File: config.mk
export PLATFORM = ihp-sg13g2
export DESIGN_NAME = dispatch_ctrl
export DESIGN_NICKNAME = d
export VERILOG_FILES = /design/src/rtl/dispatch_ctrl.sv
export SDC_FILE = /design/constraint.sdc
export NUM_CORES = 1
export LEC_CHECK = 0
export BUFFER_PORTS_ARGS = -buffer_cell sg13g2_buf_2
export CORE_ASPECT_RATIO = 0.6
export CORE_UTILIZATION = 46
export DETAILED_ROUTE_END_ITERATION = 7
export GPL_TIMING_DRIVEN = 1
export PLACE_DENSITY = 0.73
export SKIP_CTS_REPAIR_TIMING = 1
export SLEW_MARGIN = 40
export SYNTH_ARGS = -nofsm -noshare
export SYNTH_HDL_FRONTEND = slang
export SYNTH_SLANG_ARGS = --single-unit
File: constraint.sdc
create_clock -name clk -period 2.95 [get_ports clk]
set_input_delay 0.1475 -clock clk [delete_from_list [all_inputs] [get_ports clk]]
set_output_delay 0.1475 -clock clk [all_outputs]
set_load 0.05 [all_outputs]
File: src/rtl/dispatch_ctrl.sv
// rtl/dispatch_ctrl.sv - in-order dispatch queue routing decoded instructions to the ALU or LSU
// Optional feature macro: DISPATCH_BYPASS_EN (empty-queue combinational bypass to the targets)
module dispatch_ctrl #(
   parameter int INSTR_WIDTH = 32,
   parameter int C_SIG_WIDTH = 7,
   parameter int DEPTH       = 4
) (
   input  logic                   clk,
   input  logic                   rst,
   input  logic                   flush,
   input  logic                   in_valid,
   output logic                   in_ready,
   input  logic [INSTR_WIDTH-1:0] in_instr,
   input  logic [C_SIG_WIDTH-1:0] in_csig,
   output logic                   alu_valid,
   input  logic                   alu_ready,
   output logic                   lsu_valid,
   input  logic                   lsu_ready,
   output logic [INSTR_WIDTH-1:0] out_instr,
   output logic [C_SIG_WIDTH-1:0] out_csig,
   output logic [7:0]             drop_cnt
);

   localparam int PW = $clog2(DEPTH);
   localparam logic [PW:0] FULL = (PW+1)'(DEPTH);

   typedef enum logic [1:0] {
      RT_DROP,
      RT_ALU,
      RT_LSU
   } route_t;

   // Memory-access bits win over everything; an all-zero control word carries no work.
   function automatic route_t route_of(input logic [C_SIG_WIDTH-1:0] c);
      if (c[3] | c[2])
         return RT_LSU;
      else if (c != '0)
         return RT_ALU;
      else
         return RT_DROP;
   endfunction

   logic [INSTR_WIDTH-1:0] instr_mem [DEPTH];
   logic [C_SIG_WIDTH-1:0] csig_mem  [DEPTH];
   logic [PW-1:0]          head;
   logic [PW-1:0]          tail;
   logic [PW:0]            count;

   logic                   empty;
   logic                   sel_live;
   logic [INSTR_WIDTH-1:0] sel_instr;
   logic [C_SIG_WIDTH-1:0] sel_csig;
   route_t                 rt;
   logic                   take;
   logic                   q_pop;
   logic                   byp_take;
   logic                   push;
   logic                   drop_evt;

   assign empty    = (count == '0);
   // in_ready looks only at registered occupancy so a full queue never accepts on a pop cycle.
   assign in_ready = (count != FULL) && !flush;

   // Select what is presented to the targets: the head entry, or the incoming entry on bypass.
   always_comb begin
      sel_instr = instr_mem[head];
      sel_csig  = csig_mem[head];
      sel_live  = !empty;
`ifdef DISPATCH_BYPASS_EN
      if (empty) begin
         sel_instr = in_instr;
         sel_csig  = in_csig;
         sel_live  = in_valid && !flush;
      end
`endif
   end

   // Route the presented entry and decide whether it leaves this cycle.
   always_comb begin
      rt        = route_of(sel_csig);
      alu_valid = sel_live && (rt == RT_ALU);
      lsu_valid = sel_live && (rt == RT_LSU);
      drop_evt  = sel_live && (rt == RT_DROP);
      take      = drop_evt || (alu_valid && alu_ready) || (lsu_valid && lsu_ready);
      q_pop     = take && !empty;
      byp_take  = take && empty;
      push      = in_valid && in_ready && !byp_take;
      out_instr = sel_instr;
      out_csig  = sel_csig;
   end

   // Pointer, occupancy and drop-counter bookkeeping; flush clears the queue but keeps drop_cnt.
   always_ff @(posedge clk) begin
      if (rst) begin
         head     <= '0;
         tail     <= '0;
         count    <= '0;
         drop_cnt <= '0;
      end else if (flush) begin
         head  <= '0;
         tail  <= '0;
         count <= '0;
      end else begin
         if (push)
            tail <= tail + PW'(1);
         if (q_pop)
            head <= head + PW'(1);
         if (push && !q_pop)
            count <= count + (PW+1)'(1);
         else if (!push && q_pop)
            count <= count - (PW+1)'(1);
         if (drop_evt && (drop_cnt != 8'hFF))
            drop_cnt <= drop_cnt + 8'd1;
      end
   end

   // Entry storage is written at the tail and never cleared.
   always_ff @(posedge clk) begin
      if (!rst && push) begin
         instr_mem[tail] <= in_instr;
         csig_mem[tail]  <= in_csig;
      end
   end

endmodule

# [Yosys cells after proc, flatten, opt, wreduce, memory -nomap -nowiden]
# Memories as Yosys holds them, arrays and structs flattened. A register that Yosys moved wholly into a read port is not among the register bits.
# Index checks and enable logic that the tools add are counted.
[word_totals] in_bits=45 n_memories=2 ram_bits=156 regBits=15 wordCells=55
[memory_table] name="instr_mem" words=4 word_bits=32 read_ports=1 rd_ports_with_merged_regs=1 write_ports=1 line="43" source="logic [INSTR_WIDTH-1:0] instr_mem [DEPTH];"
[memory_table] name="csig_mem" words=4 word_bits=7 read_ports=1 rd_ports_with_merged_regs=1 write_ports=1 line="44" source="logic [C_SIG_WIDTH-1:0] csig_mem [DEPTH];"
[classes] add_sub_neg=5 eq_ne=4 bitwise_logic=2 n_mux=10 reduce_logical=28
[op_table] operator="$logic_and 1x1->1" n=14
[op_table] operator="$mux 2" n=5
[op_table] operator="$add 8x1->8 const B" n=1
[op_table] operator="$ne 8x8->1 const B" n=1
[op_table] operator="$reduce_bool 7->1" n=1
[op_table] operator="$logic_not 1->1" n=6
[op_table] operator="$mux 3" n=2
[op_table] operator="$add 2x1->2 const B" n=2
[op_table] operator="$add 3x1->3 const B" n=1
[op_table] operator="$logic_not 3->1" n=1
[op_table] operator="$mux 1" n=3
[op_table] operator="$ne 3x3->1 const B" n=1
[op_table] operator="$sub 3x1->3 const B" n=1
[op_table] operator="$eq 2x1->1 const B" n=1
[op_table] operator="$eq 2x2->1 const B" n=1
[op_table] operator="$logic_not 2->1" n=1
[op_table] operator="$logic_or 1x1->1" n=2
[op_table] operator="$reduce_and 2->1" n=1
[op_table] operator="$reduce_bool 2->1" n=1
[op_table] operator="$reduce_or 2->1" n=1
[op_table] operator="$not 1->1" n=1
[op_table] operator="$or 1x1->1" n=1

# [Longest topological paths before layout]
# Gate-level depths: netlist (run 1).
[depth] depth_word=15 mapped_depth=9

# [Worst setup path before layout (run 1)]
# No wires, ideal clock.
[synth_path] path_kind="register to register" from="register (tool-made name)" to="register count[1]" t_arrival_ns=1.422 path_stages_with_launch=9 n_path_buf=2 required_time_ns=2.830 setup_slack_ns=1.409 cell_sequence="dfrbpq_1 > buf_8 > mux4_1 > or2_1 > a221oi_1 > buf_4 > mux2_1 > mux2_1 > nor2_2"
[synth_lines] item="end signal: assignment" line="109" source="count <= count + (PW+1)'(1);"
[synth_lines] item="end signal: assignment" line="111" source="count <= count - (PW+1)'(1);"
[synth_lines] item="end: declaration" line="47" source="logic [PW:0] count;"

==> results.ini, run 1 <==
[sta]
setup_tns_ps = 0
max-slew-margin-rel_pct = 79.28
fanout_violations = 1
setup_viol = 0
max_freq_mhz = 484.2
hold_violations = 0
period_needed_ps = 2065
skew_ps = 9.031
worstMarginPinSlew_ps = 519.6
period_share_pct = 70.01
grt_setup_unrepaired = false
whs_ps = 134.6
maxSlewViolCount = 0

[floorplan]
ios = 95
n_tap_cell = 0
die_height_um = 170.9
dieArea_um2 = 44690
die_x_um = 261.5
rows = 35
coreArea_um2 = 29910
start_util_pct = 47.33

[worst_setup_path]
worst_setup_path_start_kind = register
cp_data_required_time_ps = 3200
cp-end-kind = register
criticalPathCategory = reg -> reg
reg2reg_setup_slack_ps = 880
path_max_fanout = 7
cp.arrival_ps = 2320

[cells_and_area]
nets = 891
areaGrowthSynthToFinish_pct = 29.13
drive_gt1_share_pct = 17.97
seq_area_um2 = 8475
final_util_pct = 61.12
diodes = 0
fill_cells = 1418
multi_input_area_um2 = 5204

[logic_synthesis]
synth_area_um2 = 14160
synth_common_cells = dfrbpq_1, mux2_1, mux4_1
synth.area.top_cells = dfrbpq_1, mux2_1, mux4_1
synth.avg_cell_area_um2 = 28.78
synthCells = 492
yosysMostFrequentCell = dfrbpq_1
ys_ff_latch = 173
ys_seq_area_share_pct = 59.86
synth_flop_cell = dfrbpq_1
yosysTopAreaCell = dfrbpq_1
synth_cell_types = 29
yosys_warnings = 1
synth_top_cell_area_share_pct = 59.86

[power_and_ir_drop]
p_leak_nw = 857.4
ir_drop_v = 0.01419
p_per_area_nw_per_um2 = 361.0
total_power_mw = 6.600

[clock_network]
clk_pin_slew_worst_paths_ps = 30
cts_tree = done
clk_path_buf_depth = 3
clock_sinks = 173
cts_buffers = 49
htree_num_levels = 5
cts-root-buf = buf_8
clock_latency_ps = 370

[grt]
grt_pass1_vias = 5292
grt_max_degree = 17
grt_usage_pct = 7.562
grt_pass1_wl_mm = 38.58
grt.overflow.total = 0
antenna_found_initial = 0

[detailed_routing]
route.metal4.wl_um = 160
drc = 0
drt_first_iter_violations = 186
drt-total-wl_mm = 25.18
metal3_length_mm = 11.21
drtAntennaViolNets = 0
viasPerCell = 5.464
drt_pass1_iterations = 4
vias = 4683
wl_metal2_mm = 13.81
avgRoutedWirePerCell_um = 29.38
top_layer = Metal4

[min_path]
hp-class = in -> reg

[place]
io_buffers = 94
gp_congestion = 0.4704
dp_hpwl_mm = 18.49

[outcome]
violations = fanout limit
outcome = finished, violations left

[run]
drv_cap = 0

-- where the power goes --
group	switching [mW]	internal (mW)
sequential	0.0745	3.45
clock	0.771	1.62
combinational	0.374	0.309
-- cells in the final DEF (no fill, tap or decap), drive strengths merged, types with 2 or more instances in the layout --
master       instances
nand2                3
inv                 22
nor3                 8
or2                  2
nor2                28
dfrbpq             173
o21ai                2
tiehi              173
nor4                 6
mux2               159
xnor2               13
nor2b                2
nand4                2
buf                175
dlygate4sd3         39
and2                 4
and4                 2
mux4                39
-- worst max-delay path, stage by stage, from the launching register on --
cell and delay, ps:
dfrbpq_1 250, buf_1 280, mux4_1 390, or2_1 150, a221oi_1 440, mux2_1 260, mux2_1 130, nor2_2 40
-- sequential cells by signal, indices dropped and copies added, names as in the netlist, named ones only --
name / flops
tail: 2
drop_cnt: 8
instr_mem: 128
head: 2
csig_mem: 28
count: 3
-- worst paths after layout --
path	startpoint	depth (start not counted)	to
max	register	7	count[1]
min	flush	6	drop_cnt[7]
min reg2reg	instr_mem[1][29]	1	instr_mem[1][29]
max reg2reg	register	7	count[1]
-- metal layers --
| metal | global-route usage, % | vias up |
|---|---|---|
| Metal5 | 0 | - |
| Metal4 | 0 | 0 |
| Metal3 | 12.40 | 28 |
| Metal2 | 18.57 | 2125 |
| Metal1 | - | 2530 |
-- metrics by stage --
| step | setup slack (ps) | cell area (um^2) | cells |
|---|---|---|---|
| after floorplan | 1409 | 15410 | 664 |
| after global placement | 960.8 | 16070 | 756 |
| after detailed placement | 928.1 | 16070 | 756 |
| after CTS | 879.4 | 17650 | 818 |
| after global routing | 758.4 | 18280 | 857 |
| final | 884.8 | 18280 | 857 |
-- kinds of logic after synthesis --
family / after synthesis / synth area share [%]
AO/OA/AOI/OAI: 4 / 0.2948
XOR/XNOR: 13 / 1.333
buffers and inverters: 43 / 3.332
flip-flops: 173 / 59.86
multiplexers: 198 / 30.87
other: 1 / 0.05126
AND/OR/NAND/NOR: 60 / 4.255
-- area by class of cell --
class / count / share of cell area (%)
inverters: 9 / 0.2680
clock inverters: 13 / 0.3871
clock buffers: 49 / 8.227
multi-input cells: 275 / 28.46
repair buffers: 165 / 9.428
flip-flops and latches: 173 / 46.36
tie cells: 173 / 6.868
No activity file was read; power rests on OpenSTA's default activity.
==> run 2, diff against run 1 <==
--- a/config.mk
+++ b/config.mk
@@ -10,7 +10,7 @@
 export CORE_UTILIZATION = 46
 export DETAILED_ROUTE_END_ITERATION = 7
 export GPL_TIMING_DRIVEN = 1
-export PLACE_DENSITY = 0.73
+export PLACE_DENSITY = 0.76
 export SKIP_CTS_REPAIR_TIMING = 1
 export SLEW_MARGIN = 40
 export SYNTH_ARGS = -nofsm -noshare
==> constraint.sdc (replaced) <==
create_clock -name clk -period 1.8 [get_ports clk]
set_input_delay 0.09 -clock clk [delete_from_list [all_inputs] [get_ports clk]]
set_output_delay 0.09 -clock clk [all_outputs]
set_load 0.05 [all_outputs]
==> results.ini, run 2 (synthesis results as in run 1) <==
[outcome]
outcome = finished, violations left  ; unchanged
violations = fanout limit  ; unchanged

[worst_setup_path]
cp.arrival_ps = 1930  ; was 2320 ps
cp_data_required_time_ps = 2040  ; was 3200 ps
worst_setup_path_start_kind = register  ; unchanged
cp-end-kind = register  ; unchanged
criticalPathCategory = reg -> reg  ; unchanged
path_max_fanout = 8  ; was 7

[detailed_routing]
vias = 4699  ; was 4683
drt_first_iter_violations = 157  ; was 186
drtAntennaViolNets = 0  ; unchanged
viasPerCell = 5.352  ; was 5.464
drc = 0  ; unchanged
avgRoutedWirePerCell_um = 28.23  ; was 29.38 um
drt_pass1_iterations = 4  ; unchanged
drt-total-wl_mm = 24.79  ; was 25.18 mm

[clock_network]
clk_pin_slew_worst_paths_ps = 30  ; about the same
cts_buffers = 49  ; unchanged
clock_latency_ps = 360  ; was 370 ps
htree_num_levels = 5  ; unchanged
cts_tree = done  ; unchanged
cts-root-buf = buf_8  ; unchanged
clk_path_buf_depth = 3  ; unchanged
clock_sinks = 173  ; unchanged

[place]
io_buffers = 94  ; unchanged
dp_hpwl_mm = 18.33  ; was 18.49 mm
gp_congestion = 0.4828  ; was 0.4704
dp_cells = 771  ; was 756
placed_area_um2 = 16250  ; was 16070 um^2

[power_and_ir_drop]
pwr-share-clk_pct = 36.2  ; about the same
p_sw_share_pct = 18.50  ; was 18.48%
p_switching_mw = 2.006  ; was 1.220 mW
p_per_area_nw_per_um2 = 584.3  ; was 361.0 nW/um^2
p_leak_nw = 850.1  ; was 857.4 nW
internal_power_mw = 8.836  ; was 5.380 mW
seq_power_share_pct = 53.3  ; was 53.4%
ir_drop_v = 0.008665  ; was 0.01419 V
pwr-share-comb_pct = 10.5  ; was 10.4%
total_power_mw = 10.84  ; was 6.600 mW

[sta]
worstMarginPinSlew_ps = 389.7  ; was 519.6 ps
maxSlewViolCount = 0  ; unchanged
grt_setup_unrepaired = false  ; unchanged
max_freq_mhz = 591.9  ; was 484.2 MHz
skew_ps = 7.755  ; was 9.031 ps
max-slew-margin-rel_pct = 84.46  ; was 79.28%
setup_tns_ps = 0  ; unchanged
period_share_pct = 93.86  ; was 70.01%
hold_violations = 0  ; unchanged
fanout_violations = 1  ; unchanged
period_needed_ps = 1690  ; was 2065 ps
setup_viol = 0  ; unchanged

[floorplan]
n_tap_cell = 0  ; unchanged
die_height_um = 170.9  ; unchanged
rows = 35  ; unchanged
dieArea_um2 = 44690  ; unchanged
die_x_um = 261.5  ; unchanged
ios = 95  ; unchanged
coreArea_um2 = 29910  ; unchanged
start_util_pct = 47.33  ; unchanged

[min_path]
hp-class = in -> reg  ; unchanged

[run]
drv_cap = 0  ; unchanged

[cells_and_area]
regMostFlops = instr_mem  ; unchanged
areaGrowthSynthToFinish_pct = 31.08  ; was 29.13%
finalNonFillerCells = 878  ; was 857
nets = 912  ; was 891
fill_cells = 1397  ; was 1418
final_area_um2 = 18560  ; was 18280 um^2
reg_top3 = instr_mem x128, csig_mem x28, drop_cnt x8  ; unchanged
layout_common_cells = dfrbpq_1, tiehi, mux2_1  ; unchanged
drive_gt1_share_pct = 20.16  ; was 17.97%
largest_register_ffs = 128  ; unchanged
diodes = 0  ; unchanged

[grt]
grt_usage_pct = 7.292  ; was 7.562%
grt_pass1_vias = 5305  ; was 5292
antenna_found_initial = 0  ; unchanged
grt_max_degree = 17  ; unchanged
grt.overflow.total = 0  ; unchanged
grt_pass1_wl_mm = 37.84  ; was 38.58 mm

run 2: final timing paths:
kind / startpoint / cells past startpoint / slack (ps) / end
max: register / 10 / 110 / count[1]
min: flush / 6 / 100 / drop_cnt[7]
max reg2reg: register / 10 / 110 / count[1]
min reg2reg: instr_mem[3][23] / 1 / 320 / instr_mem[3][23]
run 2: critical path, cell delays in order (launching register included):
cell      delay [ps]
dfrbpq_1         280
buf_8            150
mux4_1           260
nor3_2           120
buf_8            100
buf_1             70
a221oi_1          80
buf_1            170
mux2_1           160
mux2_1           130
nor2_2            40
run 2: power groups by stage:
| stage | Combinational, mW | Clock [mW] | Sequential, mW |
|---|---|---|---|
| 6_report | 1.14 | 3.92 | 5.78 |
| 5_1_grt | 1.22 | 4.14 | 5.80 |
| 4_1_cts | 1.08 | 3.96 | 5.78 |
| 3_5_place_dp | 1.07 | 0 | 5.82 |
| 3_3_place_gp | 1.05 | 0 | 5.80 |
| 2_1_floorplan | 0.794 | 0 | 5.77 |
run 2: area by class of cell:
class,instances,area (um^2),area share (%)
inverter,9,48.99,0.2640
tie,173,1256,6.766
clock buffer,49,1504,8.105
clock inverter,13,70.76,0.3813
multi-input combinational,275,5207,28.06
sequential,173,8475,45.67
timing repair buffer,186,1996,10.75
run 2: routing by layer:
metal	vias up	GRT usage [%]	wire length (um)
Metal3	24	12.00	10810
Metal1	2566	-	-
Metal5	-	0	0
Metal2	2109	17.85	13860
Metal4	0	0	116
run 2: per-stage QoR:
| step | hold WS [ps] | setup slack, ps | utilization [%] |
|---|---|---|---|
| finish | 104.2 | 110.5 | 62.04 |
| global route | 101.7 | 3.149 | 62.04 |
| CTS | -92.55 | -139.8 | 59.59 |
| detailed placement | 308.3 | 113.9 | 54.32 |
| global placement | 304.7 | 179.5 | 54.32 |
| floorplan | 219.2 | 258.6 | - |
